**src/rtl/tdc_pkg.sv**
```systemverilog
// Shared types and constants for the TDC pulse meter.
package tdc_pkg;

  typedef enum logic [2:0] {
    IDLE, COUNT, LATCH, SEND, GUARD1, GUARD2, WAIT_EOT
  } state_t;

  localparam logic [7:0] HEADER_DEFAULT = 8'hA5;
  localparam int STAT_SAT    = 0;
  localparam int STAT_MISSED = 1;

endpackage

```
**src/rtl/tdc_sat_counter.sv**
```systemverilog
// Saturating up-counter: load1 restarts at 1, en counts up; sat sticks once all-ones is reached.
module tdc_sat_counter
  import tdc_pkg::*;
#(
  parameter int WIDTH = 16
) (
  input  logic             clk,
  input  logic             reset,
  input  logic             load1,
  input  logic             en,
  output logic [WIDTH-1:0] count,
  output logic             sat
);

  localparam logic [WIDTH-1:0] MAXV = '1;

  logic [WIDTH-1:0] nxt;
  assign nxt = count + WIDTH'(1);

  always_ff @(posedge clk) begin
    if (reset) begin
      count <= '0;
      sat   <= 1'b0;
    end else if (load1) begin
      count <= WIDTH'(1);
      sat   <= 1'b0;
    end else if (en && count != MAXV) begin
      count <= nxt;
      if (nxt == MAXV) sat <= 1'b1;
    end
  end

endmodule

```
**src/rtl/tdc_pulse_meter.sv**
```systemverilog
// Measures the high time of stop in clk cycles, then ships header/status/count bytes
// through the byte-wide transmitter handshake.
module tdc_pulse_meter
  import tdc_pkg::*;
#(
  parameter int         CNT_W       = 16,   // multiple of 8, 8..32
  parameter bit         SEND_HEADER = 1'b1,
  parameter logic [7:0] HEADER      = HEADER_DEFAULT
) (
  input  logic             clk,
  input  logic             reset,
  input  logic             stop,
  output logic [7:0]       tx_data,
  output logic             tx_stt,
  input  logic             tx_eot,
  output logic             busy,
  output logic             overflow,
  output logic [CNT_W-1:0] last_count
);

  localparam int NBYTES  = CNT_W / 8;
  localparam int HDR     = SEND_HEADER ? 1 : 0;
  localparam int FRAME_N = NBYTES + 1 + HDR;

  state_t           state, next;
  logic             sync1, s_q, s_prev, rise;
  logic [CNT_W-1:0] cnt, result, mux_cnt;
  logic             sat, missed;
  logic [7:0]       status, stat_now, mux_stat, frame_byte;
  logic [2:0]       idx, mux_idx;

  assign rise = s_q & ~s_prev;
  assign busy = (state != IDLE);

  tdc_sat_counter #(.WIDTH(CNT_W)) u_cnt (
    .clk   (clk),
    .reset (reset),
    .load1 (state == IDLE && rise),
    .en    (state == COUNT && s_q),
    .count (cnt),
    .sat   (sat)
  );

  always_comb begin
    next = state;
    case (state)
      IDLE:     if (rise) next = COUNT;
      COUNT:    if (!s_q) next = LATCH;
      LATCH:    next = SEND;
      SEND:     next = GUARD1;
      GUARD1:   next = GUARD2;
      GUARD2:   next = WAIT_EOT;
      WAIT_EOT: if (tx_eot) next = (idx == 3'(FRAME_N - 1)) ? IDLE : SEND;
      default:  next = IDLE;
    endcase
  end

  // tx_data is loaded on entry to SEND so it is already valid in the strobe cycle;
  // from LATCH the mux must look at the not-yet-latched count and flags.
  always_comb begin
    stat_now              = '0;
    stat_now[STAT_SAT]    = sat;
    stat_now[STAT_MISSED] = missed;
    mux_idx    = (state == LATCH) ? 3'd0 : idx + 3'd1;
    mux_stat   = (state == LATCH) ? stat_now : status;
    mux_cnt    = (state == LATCH) ? cnt : result;
    frame_byte = 8'h00;
    if (SEND_HEADER && mux_idx == 3'd0) frame_byte = HEADER;
    else if (mux_idx == 3'(HDR)) frame_byte = mux_stat;
    else
      for (int j = 0; j < NBYTES; j++)
        if (mux_idx == 3'(HDR + 1 + j)) frame_byte = mux_cnt[CNT_W-1-8*j -: 8];
  end

  // Synchroniser resets high so a stop held across reset needs a fresh edge.
  always_ff @(posedge clk) begin
    if (reset) begin
      sync1  <= 1'b1;
      s_q    <= 1'b1;
      s_prev <= 1'b1;
    end else begin
      sync1  <= stop;
      s_q    <= sync1;
      s_prev <= s_q;
    end
  end

  always_ff @(posedge clk) begin
    if (reset) begin
      state      <= IDLE;
      tx_data    <= '0;
      tx_stt     <= 1'b0;
      overflow   <= 1'b0;
      last_count <= '0;
      result     <= '0;
      status     <= '0;
      missed     <= 1'b0;
      idx        <= '0;
    end else begin
      state  <= next;
      tx_stt <= (next == SEND);
      if (next == SEND) tx_data <= frame_byte;

      if (state == LATCH) begin
        result     <= cnt;
        last_count <= cnt;
        overflow   <= sat;
        status     <= stat_now;
        idx        <= '0;
      end else if (state == WAIT_EOT && tx_eot) begin
        idx <= idx + 3'd1;
      end

      if (rise && state != IDLE && state != COUNT) missed <= 1'b1;
      else if (state == LATCH) missed <= 1'b0;
    end
  end

endmodule

```
**config.mk**
```make
export PLATFORM = asap7
export DESIGN_NAME = tdc_pulse_meter
export DESIGN_NICKNAME = d
export VERILOG_FILES = /design/src/rtl/tdc_pkg.sv /design/src/rtl/tdc_sat_counter.sv /design/src/rtl/tdc_pulse_meter.sv
export SDC_FILE = /design/constraint.sdc
export NUM_CORES = 1
export LEC_CHECK = 0
export ABC_AREA = 0
export BUFFER_PORTS_ARGS = -buffer_cell BUFx2_ASAP7_75t_R
export CAP_MARGIN = 20
export CORE_UTILIZATION = 40
export CORNER = BC
export DETAILED_ROUTE_END_ITERATION = 6
export PLACE_DENSITY = 0.55
export SLEW_MARGIN = 15
export SYNTH_ARGS = -nofsm -noshare
export SYNTH_HDL_FRONTEND = slang
export SYNTH_SLANG_ARGS = --single-unit
```
**constraint.sdc**
```tcl
# times in ps, capacitances in fF
create_clock -name clk -period 271 [get_ports clk]
set_clock_uncertainty 20 [all_clocks]
set_input_delay 27.1 -clock clk [delete_from_list [all_inputs] [get_ports clk]]
set_output_delay 27.1 -clock clk [all_outputs]
set_load 1 [all_outputs]
```
# --- Word-level counts from Yosys, hierarchy flattened ---
# Cells that the tools add are included.
word_totals:
  reg_bits: 77
  in_bits: 4
  out_inout_bits: 27
  elab_cells: 63
op_classes:
  addsub: 2
  n_eq_ne: 14
  mux: 16
  bitwise: 2
  n_reduce_logical: 14
op_table:
  columns: ["op", "n"]
  rows:
  - ["$mux 8", 5]
  - ["$pmux 3 s7", 1]
  - ["$eq 3x2->1 const B", 6]
  - ["$add 16x1->16 const B", 1]
  - ["$eq 16x16->1 const B", 1]
  - ["$mux 16", 1]
  - ["$ne 16x16->1 const B", 1]
  - ["$mux 3", 4]
  - ["$eq 3x3->1 const B", 3]
  - ["$eq 3x1->1 const B", 2]
  - ["$logic_and 1x1->1", 6]
  - ["$logic_not 3->1", 2]
  - ["$mux 1", 4]
  - ["$reduce_bool 2->1", 2]
  - ["$reduce_or 2->1", 2]
  - ["$add 3x1->3 const B", 1]
  - ["$ne 3x1->1 const B", 1]
  - ["$reduce_bool 3->1", 1]
  - ["$mux 2", 1]
  - ["$reduce_and 2->1", 1]
  - ["$and 1x1->1", 1]
  - ["$not 1->1", 1]

# --- Longest topological paths before layout ---
logic_depth:
  depth_word: 7
  ltp_mapped: 8
  depth_no_buf: 5

# --- Modules after synthesis ---
# Synthesis repeated with hierarchy kept, for this count alone.
unflattened:
  hier_cells: 388
  hier_area_um2: 50.768
by_module_without_submodules:
  columns: ["mod", "instances", "cells_each", "area_per_inst_um2", "seq_area_each_um2"]
  rows:
  - ["tdc_pulse_meter", 1, 279, 36.960, 17.496]
  - ["tdc_sat_counter", 1, 109, 13.807, 4.957]

# --- Worst setup path before layout ---
# Ideal clock, no wire load.
synth_path:
  path_kind: "reg2reg"
  from: "register u_cnt.count[1]"
  to: "register u_cnt.sat"
  setup_time_ps: 15.3
  arrival_time_ps: 204.0
  required_time_ps: 235.7
  slack_ps: 31.7
  path_stages_with_launch: 8
  n_path_buf: 2
  period_less_slack_ps: 239.3
  cell_sequence: "DFFHQNx1 -> BUFx6f -> OR5x1 -> BUFx6f -> OR4x1 -> XOR2x2 -> AND5x1 -> AO22x1"
synth_via:
  elab_chain_len: 3
  word_cells_on_any_way: 5
  cone_classes: "add/sub: 1; eq/ne: 2; reduce/logical: 2"
synth_lines:
  columns: ["element", "line_no", "source"]
  rows:
  - ["start, declared", "tdc_sat_counter.sv:11", "output logic [WIDTH-1:0] count,"]
  - ["start signal, assigned", "tdc_sat_counter.sv:28", "count <= nxt;"]
  - ["$add 16x1->16 / $ne 16x16->1 (equally long branches)", "tdc_sat_counter.sv:18, tdc_sat_counter.sv:27", null]
  - ["$eq 16x16->1 / $logic_and 1x1->1 (equally long branches)", "tdc_sat_counter.sv:29, tdc_sat_counter.sv:27", null]
  - ["$reduce_and 2->1 (no source line) (*)", null, null]
  - ["end signal, assigned", "tdc_sat_counter.sv:23", "sat <= 1'b0;"]
  - ["end signal, assigned", "tdc_sat_counter.sv:26", "sat <= 1'b0;"]
  - ["end signal, assigned", "tdc_sat_counter.sv:29", "if (nxt == MAXV) sat <= 1'b1;"]
  - ["end, declared", "tdc_sat_counter.sv:12", "output logic sat"]
# Every way passes the cells marked *; elsewhere a longest branch is shown, timed or not.
# A chain may end at the register's enable or synchronous reset.

# --- Final worst setup path ---
layout_path:
  from: "register u_cnt.count[3]"
  to: "register u_cnt.count[0]"
layout_via:
  elab_chain_len: 3
layout_lines:
  columns: ["element", "line_no", "source"]
  rows:
  - ["$ne 16x16->1", "tdc_sat_counter.sv:27", "end else if (en && count != MAXV) begin"]
  - ["$logic_and 1x1->1", "tdc_sat_counter.sv:27", null]
  - ["$reduce_bool 2->1 (no source line)", null, null]
# No other way between the ends.

==> summary.txt <==
Critical path
  – Crit path kind: reg -> reg
  – Crit-path max cell delay: 57 ps
  – Crit path buffers/inverters: 0
  – Critical path cell sequence: OR5x1 -> OR4x1 -> OA31x2 -> XNOR2x2 -> OA21x2
  – Crit path max fanout: 13
  – Critical path's top delay family: simple AND/OR/NAND/NOR gates
  – Setup crit start kind: flop
  – Worst Path Required: 292 ps
  – Critical path capture point type: flop
  – Slowest CP cell: OR5x1
  – Worst Path Arrival: 264 ps

Routing
  – Antenna Nets Post-Route: 0
  – WL per Instance: 1.82 µm
  – Drt via density: 6.55
  – Via count: 3269
  – Drc violations: 0
  – M4 wire length: 63 µm
  – Drt first pass iters: 5
  – Routed WL: 908 µm
  – Initial DRC Count: 116
  – DR WL M3: 425 µm
  – WL M2: 398 µm

Clock network
  – Post-CTS Setup Inserts: 0
  – CTS Buf Count: 9
  – Worst-path clk slew: 18 ps
  – Latest clock arrival within the worst-skew pair: 47 ps
  – CTS Root Cell: BUFx4
  – CTS tree: built
  – H-Tree Depth: 3
  – Clock Path Buffers: 2
  – Clock sink total: 77

Power
  – Pleak: 0.0351 µW
  – Power per cell area: 13800 nW/µm²
  – VDD IR-drop max: 7.98 mV

Finish
  – Non-filler cells, final: 499
  – Nets: 416
  – Layout Utilization: 46.0%
  – Design area: 57.0 µm²
  – Register area: 22.5 µm²
  – Post-synthesis to final-layout area growth: 13.0%
  – Diode count: 0
  – Fillers: 607
  – Share of cells above drive strength 1: 29.7%
  – Multi-input gate area: 23.5 µm²

Global routing
  – Pin count of the biggest net entering global routing: 27
  – Gr ovfl total: 0
  – GRT Overall Usage: 6.55%
  – Vias in the first global route: 2957
  – First-pass GRT wire length: 1470 µm

Synthesis
  – Synth area leader: DFFHQNx1
  – Flops & latches, synth: 77
  – Syn avg cell area: 0.136 µm²
  – Synth async-reset ratio: 0%
  – Largest cells by area after synthesis: DFFHQNx1 45%, AOI21x1 7.9%, AO21x1 5.6%
  – Most frequent cells after synthesis: 77 x DFFHQNx1, 50 x INVx1, 34 x AOI21x1
  – Post-synth top area share: 44.5%
  – Cells after Synth: 372
  – YS warnings: 1
  – Post-synth top flop: DFFHQNx1
  – Post-synthesis sequential area ratio: 44.5%
  – Count leader, synth: DFFHQNx1
  – Post-synth cell types: 34
  – Synthesized cell area: 50.4 µm²
  – Net Count, Synth: 376

Timing
  – Setup violators final: 0
  – Final hold slack: 4.01 ps
  – Final hold violation count: 0
  – RSZ-0062 raised after global routing: no
  – Relative slew slack: 78.7%
  – Max Clock Freq: 4110 MHz
  – Period utilisation layout: 89.9%
  – Slew Viols, Final: 0
  – Tmin final: 244 ps
  – Setup TNS: 0 ps
  – Slew of the pin with the lowest slew margin: 68.1 ps

Die
  – Die Width: 13.2 µm
  – Site row count: 41
  – Io pins: 31
  – Initial core utilization: 40.7%
  – DIE HEIGHT: 13.2 µm
  – Die area: 175 µm²
  – Floorplan core area: 124 µm²

Placement
  – Placement Cell Area: 54.8 µm²
  – DP Cell Count: 479
  – Port Buffers: 30
  – GP Congestion: 0.491
  – Post-DP HPWL: 664 µm

Worst hold path
  – Hold Crit Class: in -> reg

Outcome
  – Status: complete, no violations

Flow run
  – Maxcap violations: 0
[cell families after synthesis]
kind of cell | synth area share [%]
AO/OA/AOI/OAI | 25.6
XOR/XNOR | 2.23
buffers and inverters | 8.79
flip-flops | 44.5
AND/OR/NAND/NOR | 18.9
[final timing paths]
check             cells after the start      startpoint  slack [ps]        endpoint
setup / recovery                      5  u_cnt.count[3]          27  u_cnt.count[0]
hold reg to reg                       1           sync1          11             s_q
hold / removal                        5          tx_eot           4        state[2]
setup reg to reg                      5  u_cnt.count[3]          27  u_cnt.count[0]
[worst register-to-register path, stage by stage, from the launching register on]
cell      delay [ps]
DFFHQNx1          39
OR5x1             57
OR4x1             42
OA31x2            36
XNOR2x2           28
OA21x2            15
[registers in the layout, summed over array words and instances, names as in the netlist]
| signal | count |
|---|---|
| tx_stt | 1 |
| missed | 1 |
| idx | 3 |
| u_cnt.count | 16 |
| s_q | 1 |
| state | 3 |
| overflow | 1 |
| s_prev | 1 |
| sync1 | 1 |
| status | 8 |
| u_cnt.sat | 1 |
| last_count | 16 |
| result | 16 |
| tx_data | 8 |
[cell usage in the layout (no fill, tap or decap), types with 2 or more instances in the layout]
cell type and count:
OR3x1 19, AND4x1 4, AND3x2 6, AND5x1 3
OA21x2 8, AO31x2 2, XOR2x2 2, OA211x2 12
NOR2x1 13, BUFx2 36, AOI21x1 34, XNOR2x2 5
BUFx4f 2, INVx3 2, INVx1 50, BUFx3 20
OAI22x1 3, OAI21x1 8, OR2x2 4, AND3x1 6
NOR3x1 2, OR4x1 11, BUFx4 9, DFFHQNx1 77
AND2x2 10, NAND2x1 20, OR5x1 2, AOI211x1 2
BUFx6f 2, AOI221x1 4, AO21x1 32, OA31x2 2
[final cells by class]
| cell class | instances | share of cell area, % |
|---|---|---|
| inverter | 50 | 3.84 |
| multi-input combinational | 218 | 41.3 |
| timing repair buffer | 56 | 7.93 |
| clock inverter | 2 | 0.256 |
| tap | 82 | 4.20 |
| sequential | 77 | 39.4 |
| clock buffer | 14 | 3.05 |
[where the power goes]
group	internal [µW]	total (µW)	switching (µW)
logic	16.2	39.7	23.4
clock network	159	310	151
registers	433	436	3.41
[routing by layer]
layer	GRT usage, %	share of wire, %
M2	16.0	44
M3	12.1	47
M4	2.05	6.9
M5	2.24	2.3
M6	0	0
M7	0	0
[repair_timing]
action | 4_1_cts | 5_1_grt
resized for setup | 0 | 0
hold buffers | 4 | 0
endpoints found under the hold margin | 7 | 0
setup endpoints to repair | 0 | 0
[through the flow]
step                total power [µW]  worst slack, ps
floorplan                        485             31.7
global placement                 491             25.9
detailed placement               491             24.4
CTS                              791             27.4
global route                     806             19.6
finish                           786             27.5
(Power assumes the default switching activity.)
